### src/rtl/moore_seq_detector_pkg.sv
// Shared defaults and helpers for the serial pattern detector.
// The progress width must hold every value 0..PAT_LEN inclusive.
package moore_seq_detector_pkg;

  localparam int PAT_LEN_DEF = 4;
  localparam int CNT_W_DEF   = 8;
  localparam logic [PAT_LEN_DEF-1:0] PAT_INIT_DEF = 4'b1011;

  function automatic int prog_width(input int pat_len);
    return $clog2(pat_len + 1);
  endfunction

  localparam int PROG_W_DEF = prog_width(PAT_LEN_DEF);

  typedef enum logic {
    MODE_NONOVL = 1'b0,
    MODE_OVL    = 1'b1
  } det_mode_e;

endpackage

### src/rtl/seq_prefix_match.sv
// Combinational longest-prefix search: the new bit is shifted into the history,
// then the largest k is found whose last k valid bits equal the first k pattern bits.
module seq_prefix_match
  import moore_seq_detector_pkg::*;
#(
  parameter int PAT_LEN = PAT_LEN_DEF,
  parameter int PW      = PROG_W_DEF
) (
  input  logic [PAT_LEN-1:0] hist,
  input  logic [PW-1:0]      vcnt,
  input  logic [PAT_LEN-1:0] pat,
  input  logic               a,
  output logic [PW-1:0]      k
);

  logic [PAT_LEN-1:0] nh;
  logic [PW-1:0]      best;
  logic               ok;

  // nh[0] is the newest bit; pat[PAT_LEN-1] is the first pattern bit, so the
  // oldest of the last kk bits (nh[kk-1]) lines up with pat[PAT_LEN-1].
  always_comb begin
    nh   = {hist[PAT_LEN-2:0], a};
    best = '0;
    ok   = 1'b0;
    for (int kk = 1; kk <= PAT_LEN; kk++) begin
      ok = (kk <= int'(vcnt) + 1);
      for (int j = 0; j < kk; j++) begin
        if (nh[j] != pat[PAT_LEN-kk+j]) ok = 1'b0;
      end
      if (ok) best = PW'(kk);
    end
    k = best;
  end

endmodule

### src/rtl/moore_seq_detector.sv
// Moore serial pattern detector with loadable pattern, overlap select and a
// saturating match counter. w is a registered copy of (prog == PAT_LEN).
module moore_seq_detector
  import moore_seq_detector_pkg::*;
#(
  parameter int                 PAT_LEN  = PAT_LEN_DEF,
  parameter logic [PAT_LEN-1:0] PAT_INIT = PAT_LEN'(PAT_INIT_DEF),
  parameter int                 CNT_W    = CNT_W_DEF
) (
  input  logic                          clck,
  input  logic                          ares,
  input  logic                          a,
  input  logic                          en,
  input  logic                          ovl,
  input  logic [PAT_LEN-1:0]            pat_in,
  input  logic                          pat_load,
  input  logic                          clr_cnt,
  output logic                          w,
  output logic [CNT_W-1:0]              cnt,
  output logic [prog_width(PAT_LEN)-1:0] dbg_prog,
  output logic [prog_width(PAT_LEN)-1:0] dbg_vcnt,
  output logic [PAT_LEN-1:0]            dbg_hist,
  output logic [PAT_LEN-1:0]            dbg_pat
);

  localparam int              PW      = prog_width(PAT_LEN);
  localparam logic [PW-1:0]   FULL    = PW'(PAT_LEN);
  localparam logic [CNT_W-1:0] CNT_MAX = '1;

  logic [PW-1:0]      prog;
  logic [PW-1:0]      vcnt;
  logic [PAT_LEN-1:0] hist;
  logic [PAT_LEN-1:0] pat;

  det_mode_e          mode;
  logic               restart;
  logic [PAT_LEN-1:0] hist_eff;
  logic [PW-1:0]      vcnt_eff;
  logic [PAT_LEN-1:0] hist_nxt;
  logic [PW-1:0]      vcnt_nxt;
  logic [PW-1:0]      k;
  logic               hit;

  assign mode = det_mode_e'(ovl);

  // Non-overlapping mode starts a fresh stream after a completed match.
  assign restart  = (mode == MODE_NONOVL) && (prog == FULL);
  assign hist_eff = restart ? '0 : hist;
  assign vcnt_eff = restart ? '0 : vcnt;
  assign hist_nxt = {hist_eff[PAT_LEN-2:0], a};
  assign vcnt_nxt = (vcnt_eff == FULL) ? FULL : vcnt_eff + PW'(1);

  seq_prefix_match #(
    .PAT_LEN (PAT_LEN),
    .PW      (PW)
  ) u_match (
    .hist (hist_eff),
    .vcnt (vcnt_eff),
    .pat  (pat),
    .a    (a),
    .k    (k)
  );

  assign hit = en && !pat_load && (k == FULL);

  always_ff @(posedge clck or posedge ares) begin
    if (ares) begin
      prog <= '0;
      vcnt <= '0;
      hist <= '0;
      pat  <= PAT_INIT;
      cnt  <= '0;
      w    <= 1'b0;
    end else begin
      if (pat_load) begin
        pat  <= pat_in;
        prog <= '0;
        vcnt <= '0;
        hist <= '0;
        w    <= 1'b0;
      end else if (en) begin
        prog <= k;
        vcnt <= vcnt_nxt;
        hist <= hist_nxt;
        w    <= (k == FULL);
      end
      if (clr_cnt) begin
        cnt <= '0;
      end else if (hit && (cnt != CNT_MAX)) begin
        cnt <= cnt + CNT_W'(1);
      end
    end
  end

  assign dbg_prog = prog;
  assign dbg_vcnt = vcnt;
  assign dbg_hist = hist;
  assign dbg_pat  = pat;

endmodule

### config.mk
export PLATFORM = ihp-sg13g2
export DESIGN_NAME = moore_seq_detector
export DESIGN_NICKNAME = d
export VERILOG_FILES = /design/src/rtl/moore_seq_detector_pkg.sv /design/src/rtl/seq_prefix_match.sv /design/src/rtl/moore_seq_detector.sv
export SDC_FILE = /design/constraint.sdc
export NUM_CORES = 1
export LEC_CHECK = 0
export ABC_AREA = 1
export BUFFER_PORTS_ARGS = -buffer_cell sg13g2_buf_2
export CORE_UTILIZATION = 45
export DETAILED_ROUTE_END_ITERATION = 10
export PLACE_DENSITY = 0.7
export SLEW_MARGIN = 30
export SYNTH_ARGS = -nofsm -noshare
export SYNTH_HDL_FRONTEND = slang
export SYNTH_SLANG_ARGS = --single-unit
### constraint.sdc
create_clock -name clck -period 1.78 [get_ports clck]
set_clock_uncertainty 0.2 [all_clocks]
set_input_delay 0.178 -clock clck [delete_from_list [all_inputs] [get_ports clck]]
set_output_delay 0.178 -clock clck [all_outputs]
set_load 0.02 [all_outputs]
==> impl_metrics.csv, run 1 <==
group,metric,value,unit
placement,hpwl,3436,microns
floorplan,start_util,47.24,%
global_routing,grt_start_max_net_pins,9,
clock_tree,clkSinkCount,22,
setup_path,cp-start-kind,"flop",
floorplan,die_height,106.0,microns
power_and_ir_drop,power_switching,0.2049,mW
setup_path,worstReg2RegEnd,"cnt[3]",
setup_path,cpMaxStageDelayCell,"dfrbpq_1",
placement,pre_cts_ws,0.2411,ns
sta,setup_viol,0,
sta,finalHoldViolations,0,
route,via_count,1178,
route,wl_metal3,1914,microns
setup_path,end_kind,"flop",
global_routing,grt_use_total,5.871,%
setup_path,cpPeakStageDelay,0.22,ns
sta,worst_hold_slack,0.03124,ns
route,first_pass_iters,4,
worst_hold_path,hold_end,"dbg_hist[2]",
power_and_ir_drop,switching_share,19.20,%
floorplan,fp.coreArea,0.004801,sq mm
route,wl_metal4,107,microns
sta,fin_ws,0.2275,ns
global_routing,grt_pass1_vias,1200,
run,cap_viol_max_count,0,
floorplan,rows,18,
clock_tree,path_clk_slew,0.05,ns
floorplan,nWellTaps,0,
setup_path,required,1.66,ns
power_and_ir_drop,sequentialPowerShare,67.1,%
sta,max_slew.worst_pin.slew,0.2364,ns
finish,areaGrowthSynthToFinish,21.04,%
route,wl_metal2,2382,microns
sta,min_period,1.552,ns
setup_path,cp_cell_sequence,"inv_4 > nor2_2 > nand2_2 > buf_1 > nand2_2 > xnor2_1 > nand2_1 > nor2_2 > nand2_2 > buf_1 > nand3_1 > nand2_1",
finish,n_fill_cell,274,
sta,fmax,0.6441,GHz
setup_path,path_buf_inv,3,
setup_path,reg2reg_setup_slack,0.23,ns
placement,gp_congestion,0.4894,
floorplan,die_w,106.0,microns
route,drt_iter0_drc,63,
clock_tree,cts_buffer_depth,2,
floorplan,io_pins,34,
route,postRouteAntennaNets,0,
clock_tree,clock_latency,0.19,ns
logic_synthesis,syn_inst,159,
global_routing,grt_antenna_before_repair,0,
power_and_ir_drop,powerDensity,388.6,mW/mm^2
worst_hold_path,worstHoldStart,"en",
logic_synthesis,ys_ff_latch,22,
power_and_ir_drop,ir_drop,0.006771,V
route,routed_wirelength,4404,microns
logic_synthesis,yosys_warnings,1,
setup_path,path_common_cell,"nand2_2",
sta,period_share,87.22,%
placement,place_area,0.002580,sq mm
sta,grt_setup_unrepaired,"no",
logic_synthesis,synth_area,0.002268,sq mm
status,status,"completed",
sta,slew_viol_final,0,
worst_hold_path,worstHoldPathType,"in -> reg",
clock_tree,clockRootBuffer,"buf_4",
setup_path,rr_worst_depth,12,
finish,final_area,0.002745,sq mm
clock_tree,cts_buffers,5,
finish,nets,218,
clock_tree,post_cts_resized,0,
finish,drive_above_1_share,26.09,%
finish,diodes,0,
finish,final_cell_mix,"buf_2 (33), nand2_1 (31), inv_1 (24)",
logic_synthesis,synth_cell_type_count,23,
logic_synthesis,synthFlopType,"dfrbpq_1",
setup_path,crit_family,"simple AND/OR/NAND/NOR gates",
worst_hold_path,min_path_cells,4,
clock_tree,cts_tree,"built",
power_and_ir_drop,internal-power,0.8619,mW
setup_path,r2r_start,"w",
setup_path,critPathMaxFanout,6,
route,via_per_inst,5.691,
logic_synthesis,avgSynthCellArea,14.26,sq um
sta,maxSlewHeadroom,90.57,%
logic_synthesis,synth_seq_area_share,47.52,%
setup_path,worst_ep_arrival_time,1.43,ns
logic_synthesis,syn-num-nets,170,
power_and_ir_drop,total_leakage_power,141.6,nW
clock_tree,htreeDepth,2,
global_routing,grt_overflow,0,
route,post_drt_wl_per_cell,21.28,microns
sta,tns,0,ns
clock_tree,cts_setup_buffers,0,
setup_path,criticalPathCategory,"reg -> reg",
finish,final_common_cell,"buf_2",
global_routing,grt_pass1_wl,7099,microns
route,post-route-drc-count,0,
sta,drv_fanout,0,
clock_tree,hold_buffers,5,
power_and_ir_drop,pwr-share-clk,20.0,%
floorplan,fp.dieArea,0.01123,sq mm
placement,io_buffers,33,
power_and_ir_drop,pwr-share-comb,12.9,%
==> metal layers <==
| metal | GRT usage, % | share of wire (%) | vias to the layer above |
|---|---|---|---|
| Metal1 | - | - | 624 |
| Metal2 | 15.26 | 54 | 520 |
| Metal3 | 9.001 | 43 | 34 |
| Metal4 | 0 | 2.4 | 0 |
| Metal5 | 0 | 0 | - |
==> synth_stat cells (2+ instances only) <==
cell / number / area (sq um)
nand2_1: 31 / 225.0
dfrbpq_1: 22 / 1078
inv_1: 22 / 119.8
nand3_1: 16 / 145.2
o21ai_1: 12 / 108.9
nor2_1: 11 / 79.83
nand2_2: 8 / 87.09
xnor2_1: 7 / 101.6
a21oi_1: 6 / 54.43
nor3_1: 6 / 54.43
nor2_2: 5 / 54.43
a221oi_1: 2 / 29.03
==> worst reg2reg max path, stage delays in order, from the launching register on <==
cell and delay (ns):
dfrbpq_1 0.22, inv_4 0.04, nor2_2 0.05, nand2_2 0.10, buf_1 0.14, nand2_2 0.06
xnor2_1 0.09, nand2_1 0.08, nor2_2 0.11, nand2_2 0.11, buf_1 0.13, nand3_1 0.05
nand2_1 0.07
==> registers in the layout, summed over array words and instances, names as in the netlist <==
register and cells:
cnt 8, dbg_hist 4, dbg_pat 4, dbg_prog 2, dbg_vcnt 3, w 1
==> power groups by stage <==
stage	combinational [mW]	clock (mW)	sequential [mW]
global placement	0.129	0	0.723
CTS	0.139	0.219	0.716
finish	0.137	0.214	0.716
global route	0.155	0.244	0.717
detailed placement	0.131	0	0.724
floorplan	0.0736	0	0.732
==> cells by family after synthesis <==
group,Yosys count,share of synthesized area [%]
AO/OA/AOI/OAI,21,9.040
flip-flops,22,47.52
buffers and inverters,26,7.120
XOR/XNOR,8,5.120
AND/OR/NAND/NOR,82,31.20
==> layout make-up <==
cell class	count	area (sq um)	area share [%]
flip-flops and latches	22	1078	39.26
multi-input cells	111	1029	37.48
repair buffers	44	424.6	15.47
inverters	23	130.6	4.759
clock buffers	5	72.58	2.644
clock inverters	2	10.89	0.3966
==> worst max-delay path by stage <==
stage	startpoint	to	slack (ns)	cells after the start
detailed placement	ovl	cnt[3]	0.24	12
global route	w	cnt[2]	0.11	12
finish	w	cnt[3]	0.23	12
global placement	ovl	cnt[2]	0.32	12
CTS	w	cnt[3]	0.24	12
floorplan	w	cnt[1]	0.41	12
==> stage by stage <==
step | utilization [%] | cells | total power, mW
after global routing | 57.18 | 207 | 1.116
after floorplan | - | 159 | 0.8054
final | 57.18 | 207 | 1.067
after CTS | 57.18 | 207 | 1.074
after detailed placement | 53.74 | 195 | 0.8551
after global placement | 53.74 | 195 | 0.8517
Power figures use the tool's default switching activity.
==> inputs of run 2 (changes only) <==
clock period = 1.5 ns   (was 1.78 ns; I/O delays follow)
==> run 2 against run 1 <==
- hold slack worse by 0.016 ns
- flip-flop and latch count stayed put
- cell count grew 5.3%
- non-clock buffer count up 11
- power is 19% higher
- wire length shrank 1.6%
- setup slack worse by 0.092 ns
- clock-buffer cell count did not move
- register-to-register slack worse by 0.07 ns
- critical endpoint is now cnt[6]
- largest cell class unchanged
==> impl_metrics.csv, run 2 (synthesis results as in run 1) <==
group,metric,value,unit
status,status,"completed",
route,post_drt_wl_per_cell,19.88,microns
global_routing,grt_antenna_before_repair,0,
route,post-route-drc-count,0,
sta,grt_setup_unrepaired,"no",
sta,slew_viol_final,0,
floorplan,start_util,47.24,%
setup_path,critPathMaxFanout,6,
setup_path,reg2reg_setup_slack,0.16,ns
clock_tree,cts_buffers,5,
finish,diodes,0,
power_and_ir_drop,total_leakage_power,136.6,nW
finish,regArea,0.001080,sq mm
placement,hpwl,3354,microns
route,via_per_inst,5.294,
setup_path,crit_family,"buffers and inverters",
finish,nets,229,
setup_path,end_kind,"flop",
finish,post-route-util,59.22,%
clock_tree,clockRootBuffer,"buf_4",
worst_hold_path,worstHoldStart,"clr_cnt",
floorplan,fp.coreArea,0.004801,sq mm
clock_tree,path_clk_slew,0.05,ns
floorplan,rows,18,
sta,finalHoldViolations,0,
global_routing,grt_start_max_net_pins,9,
route,via_count,1154,
clock_tree,clock_latency,0.20,ns
setup_path,cp_cell_sequence,"dlygate4sd3_1 > buf_2 > nor2_2 > nor2_2 > inv_1 > nor2_1 > nand2_2 > buf_2 > nand3_1 > nand2_1",
route,first_pass_iters,4,
placement,gp_congestion,0.4897,
sta,drv_fanout,0,
worst_hold_path,worstHoldPathType,"in -> reg",
global_routing,grt_pass1_vias,1217,
setup_path,r2r_start,"cnt[2]",
finish,areaGrowthSynthToFinish,25.36,%
route,routed_wirelength,4333,microns
sta,fin_ws,0.1358,ns
setup_path,cpMaxStageDelayCell,"dlygate4sd3_1",
setup_path,cpPeakStageDelay,0.34,ns
clock_tree,htreeDepth,2,
worst_hold_path,min_path_cells,4,
clock_tree,cts_buffer_depth,2,
setup_path,rr_worst_depth,9,
placement,dp.cells,201,
sta,fmax,0.7330,GHz
finish,regMostFlops,"cnt",
sta,max_slew.worst_pin.slew,0.2256,ns
sta,tns,0,ns
setup_path,criticalPathCategory,"in -> reg",
route,drt_iter0_drc,47,
sta,maxSlewHeadroom,91.00,%
setup_path,worstReg2RegEnd,"cnt[5]",
sta,setup_viol,0,
finish,n_fill_cell,268,
placement,pre_cts_ws,0.08410,ns
floorplan,nWellTaps,0,
floorplan,die_w,106.0,microns
sta,worst_hold_slack,0.01485,ns
finish,final_common_cell,"buf_2",
setup_path,path_buf_inv,4,
setup_path,required,1.38,ns
finish,drive_above_1_share,26.61,%
clock_tree,clkSinkCount,22,
setup_path,cp-start-kind,"input pin",
global_routing,grt_use_total,5.919,%
finish,final_cell_mix,"buf_2 (35), nand2_1 (31), inv_1 (24)",
finish,largest_register_ffs,8,
run,cap_viol_max_count,0,
sta,min_period,1.364,ns
route,postRouteAntennaNets,0,
finish,multiInputGateArea,0.001032,sq mm
power_and_ir_drop,powerDensity,448.0,mW/mm^2
power_and_ir_drop,ir_drop,0.009802,V
global_routing,grt_overflow,0,
floorplan,die_height,106.0,microns
worst_hold_path,hold_end,"cnt[3]",
finish,finalNonFillerCells,218,
setup_path,worst_ep_arrival_time,1.25,ns
placement,io_buffers,33,
floorplan,io_pins,34,
global_routing,grt_pass1_wl,7164,microns
clock_tree,cts_tree,"built",
sta,period_share,90.95,%
floorplan,fp.dieArea,0.01123,sq mm
-- run 2: worst max path at each step --
stage	endpoint	depth (start not counted)	slack, ns	from
after global routing	cnt[0]	10	0.009	dbg_prog[1]
after detailed placement	cnt[3]	12	0.08	w
after floorplan	cnt[1]	12	0.13	w
after CTS	cnt[2]	12	0.08	w
final	cnt[6]	10	0.14	en
after global placement	cnt[2]	12	0.15	w
-- run 2: metrics by stage --
stage / total power, mW / area, sq um
2_1_floorplan: 0.9558 / 2268
3_5_place_dp: 1.014 / 2624
5_1_grt: 1.330 / 2843
4_1_cts: 1.281 / 2805
6_report: 1.274 / 2843
3_3_place_gp: 1.012 / 2624
-- run 2: worst min-delay path, cell delays in order --
cell and delay [ns]:
buf_2 0.09, nor3_1 0.06, nand2_1 0.04, nand2_1 0.04
-- run 2: repair_timing --
action / in CTS / in global routing
gates resized for setup: 0 / 3
endpoints found under the hold margin: 8 / 0
hold buffers: 6 / 0
setup endpoints to repair: 0 / 11
setup buffers: 0 / 4
-- run 2: per-layer routing --
metal   vias up  wire, microns  global-route usage (%)
Metal1      645              -                       -
Metal2      494           2267                   15.08
Metal3       15           1947                   9.298
Metal4        0            117                       0
Metal5        -              0                       0
-- run 2: final cells by class --
class	count	area share, %
inverter	23	4.595
multi-input combinational	111	36.31
timing repair buffer	55	18.19
clock inverter	2	0.3829
sequential	22	37.97
clock buffer	5	2.553
-- run 2: power breakdown --
group	total, mW	internal [mW]	switching [mW]
clock	0.258	0.127	0.131
sequential	0.849	0.827	0.0214
combinational	0.167	0.0722	0.0952
==> inputs of run 3 (changes only) <==
CTS_BUF_LIST = sg13g2_buf_16   (was default)
==> run 3 against run 2 <==
- hold slack improved by 0.032 ns
- cell count shrank 0.92%
- sequential power increased by 0.5%
- sequential share of layout area shrank 1.6 points
- first-iteration DRC count grew 51%
- clock-buffer cell count unchanged
- power is 33% higher
- design area up 4.3%
- combinational power is essentially flat
- die area stayed put
==> impl_metrics.csv, run 3 (synthesis results as in run 1) <==
group,metric,value,unit
run,cap_viol_max_count,0,
worst_hold_path,worstHoldPathType,"in -> reg",
route,routed_wirelength,4491,microns
setup_path,critPathMaxFanout,4,
setup_path,cpMaxStageDelayCell,"dfrbpq_1",
sta,slew_viol_final,0,
sta,tns,0,ns
sta,maxSlewHeadroom,90.78,%
floorplan,nWellTaps,0,
floorplan,io_pins,34,
power_and_ir_drop,ir_drop,0.008587,V
global_routing,grt_use_total,6.070,%
placement,io_buffers,33,
finish,regMostFlops,"cnt",
finish,largest_register_ffs,8,
floorplan,start_util,47.24,%
finish,multiInputGateArea,0.001032,sq mm
sta,finalHoldViolations,0,
setup_path,cp_cell_sequence,"nand3_1 > nor2b_2 > nand3_1 > nor3_2 > nor2_1 > nand2_2 > buf_2 > nand3_1 > nand2_1",
finish,final_common_cell,"buf_2",
clock_tree,cts_tree,"built",
power_and_ir_drop,powerDensity,569.7,mW/mm^2
global_routing,grt_start_max_net_pins,9,
sta,setup_viol,0,
finish,areaGrowthSynthToFinish,30.72,%
setup_path,path_common_cell,"nand3_1",
clock_tree,clkSinkCount,22,
floorplan,rows,18,
finish,final_cell_mix,"buf_2 (35), nand2_1 (31), inv_1 (24)",
global_routing,grt_antenna_before_repair,0,
placement,hpwl,3354,microns
setup_path,end_kind,"flop",
route,drt_iter0_drc,71,
placement,gp_congestion,0.4897,
floorplan,die_height,106.0,microns
sta,min_period,1.367,ns
route,via_per_inst,5.412,
clock_tree,htreeDepth,2,
clock_tree,clock_latency,0.13,ns
finish,drive_above_1_share,26.85,%
sta,fmax,0.7315,GHz
route,first_pass_iters,4,
route,postRouteAntennaNets,0,
floorplan,fp.coreArea,0.004801,sq mm
route,post_drt_wl_per_cell,20.79,microns
setup_path,criticalPathCategory,"reg -> reg",
sta,period_share,91.13,%
global_routing,grt_pass1_vias,1222,
global_routing,grt_overflow,0,
setup_path,cp-start-kind,"flop",
setup_path,required,1.32,ns
finish,n_fill_cell,254,
global_routing,grt_pass1_wl,7286,microns
finish,regArea,0.001080,sq mm
setup_path,worst_ep_arrival_time,1.18,ns
power_and_ir_drop,total_leakage_power,135.1,nW
status,status,"completed",
sta,max_slew.worst_pin.slew,0.2311,ns
sta,drv_fanout,0,
clock_tree,cts_buffer_depth,2,
floorplan,die_w,106.0,microns
route,post-route-drc-count,0,
finish,post-route-util,61.75,%
route,via_count,1169,
floorplan,fp.dieArea,0.01123,sq mm
clock_tree,cts_buffers,5,
finish,diodes,0,
finish,nets,227,
setup_path,cpPeakStageDelay,0.18,ns
clock_tree,path_clk_slew,0.02,ns
clock_tree,clockRootBuffer,"buf_16",
-- run 3: cell count changes in the layout (fill, tap and decap cells not counted) --
cell	change
buf_16	+5
buf_4	-5
dlygate4sd3_1	-2
-- run 3: path summary, 6_finish.rpt --
kind | depth (start not counted) | from | to | slack [ns]
worst max-delay path | 9 | cnt[2] | cnt[4] | 0.13
worst max register to register | 9 | cnt[2] | cnt[4] | 0.13
worst min register to register | 2 | dbg_hist[3] | dbg_hist[3] | 0.10
max in group asynchronous | 3 | ares | cnt[3] | 0.62
worst min-delay path | 3 | a | dbg_hist[0] | 0.05
min in group asynchronous | 2 | ares | dbg_hist[2] | 0.18
-- run 3: power by group --
| group | switching, mW | internal (mW) | total, mW |
|---|---|---|---|
| combinational | 0.0951 | 0.0694 | 0.165 |
| clock | 0.183 | 0.489 | 0.671 |
| sequential | 0.0214 | 0.832 | 0.853 |
-- run 3: critical path, delay by kind of cell (launching register included) --
family | cells | cell delay, ns
AND/OR/NAND/NOR | 8 | 0.77
flip-flops | 1 | 0.18
buffers and inverters | 1 | 0.09
-- run 3: metal layers --
layer	share of wire, %	global-route usage, %	up-vias	wire length, microns
Metal5	0	0	-	0
Metal3	43	9.364	21	1944
Metal1	-	-	641	-
Metal4	2.6	0	0	115
Metal2	54	15.69	507	2431
-- run 3: stage by stage --
stage | setup slack (ns) | instance area, sq um | hold WS (ns) | power, mW | cells
after floorplan | 0.1318 | 2268 | 0.02654 | 0.9558 | 159
after global placement | 0.1502 | 2624 | 0.08530 | 1.012 | 201
after detailed placement | 0.08410 | 2624 | 0.09011 | 1.014 | 201
after CTS | 0.07114 | 2927 | 0.03428 | 1.701 | 212
after global routing | -0.02769 | 2965 | 0.04910 | 1.745 | 216
final | 0.1330 | 2965 | 0.04687 | 1.689 | 216
-- run 3: area by class of cell --
class	count	area share (%)
Clock buffer	5	7.650
Clock inverter	2	0.3672
Inverter	23	4.406
Multi-Input combinational cell	111	34.82
Sequential cell	22	36.41
Timing Repair Buffer	53	16.34
-- run 3: what timing repair did --
action | in CTS | in global routing
setup buffers | 0 | 4
endpoints found under the setup margin | 0 | 11
hold buffers | 4 | 0
resized for setup | 0 | 3
hold endpoints to repair | 4 | 0
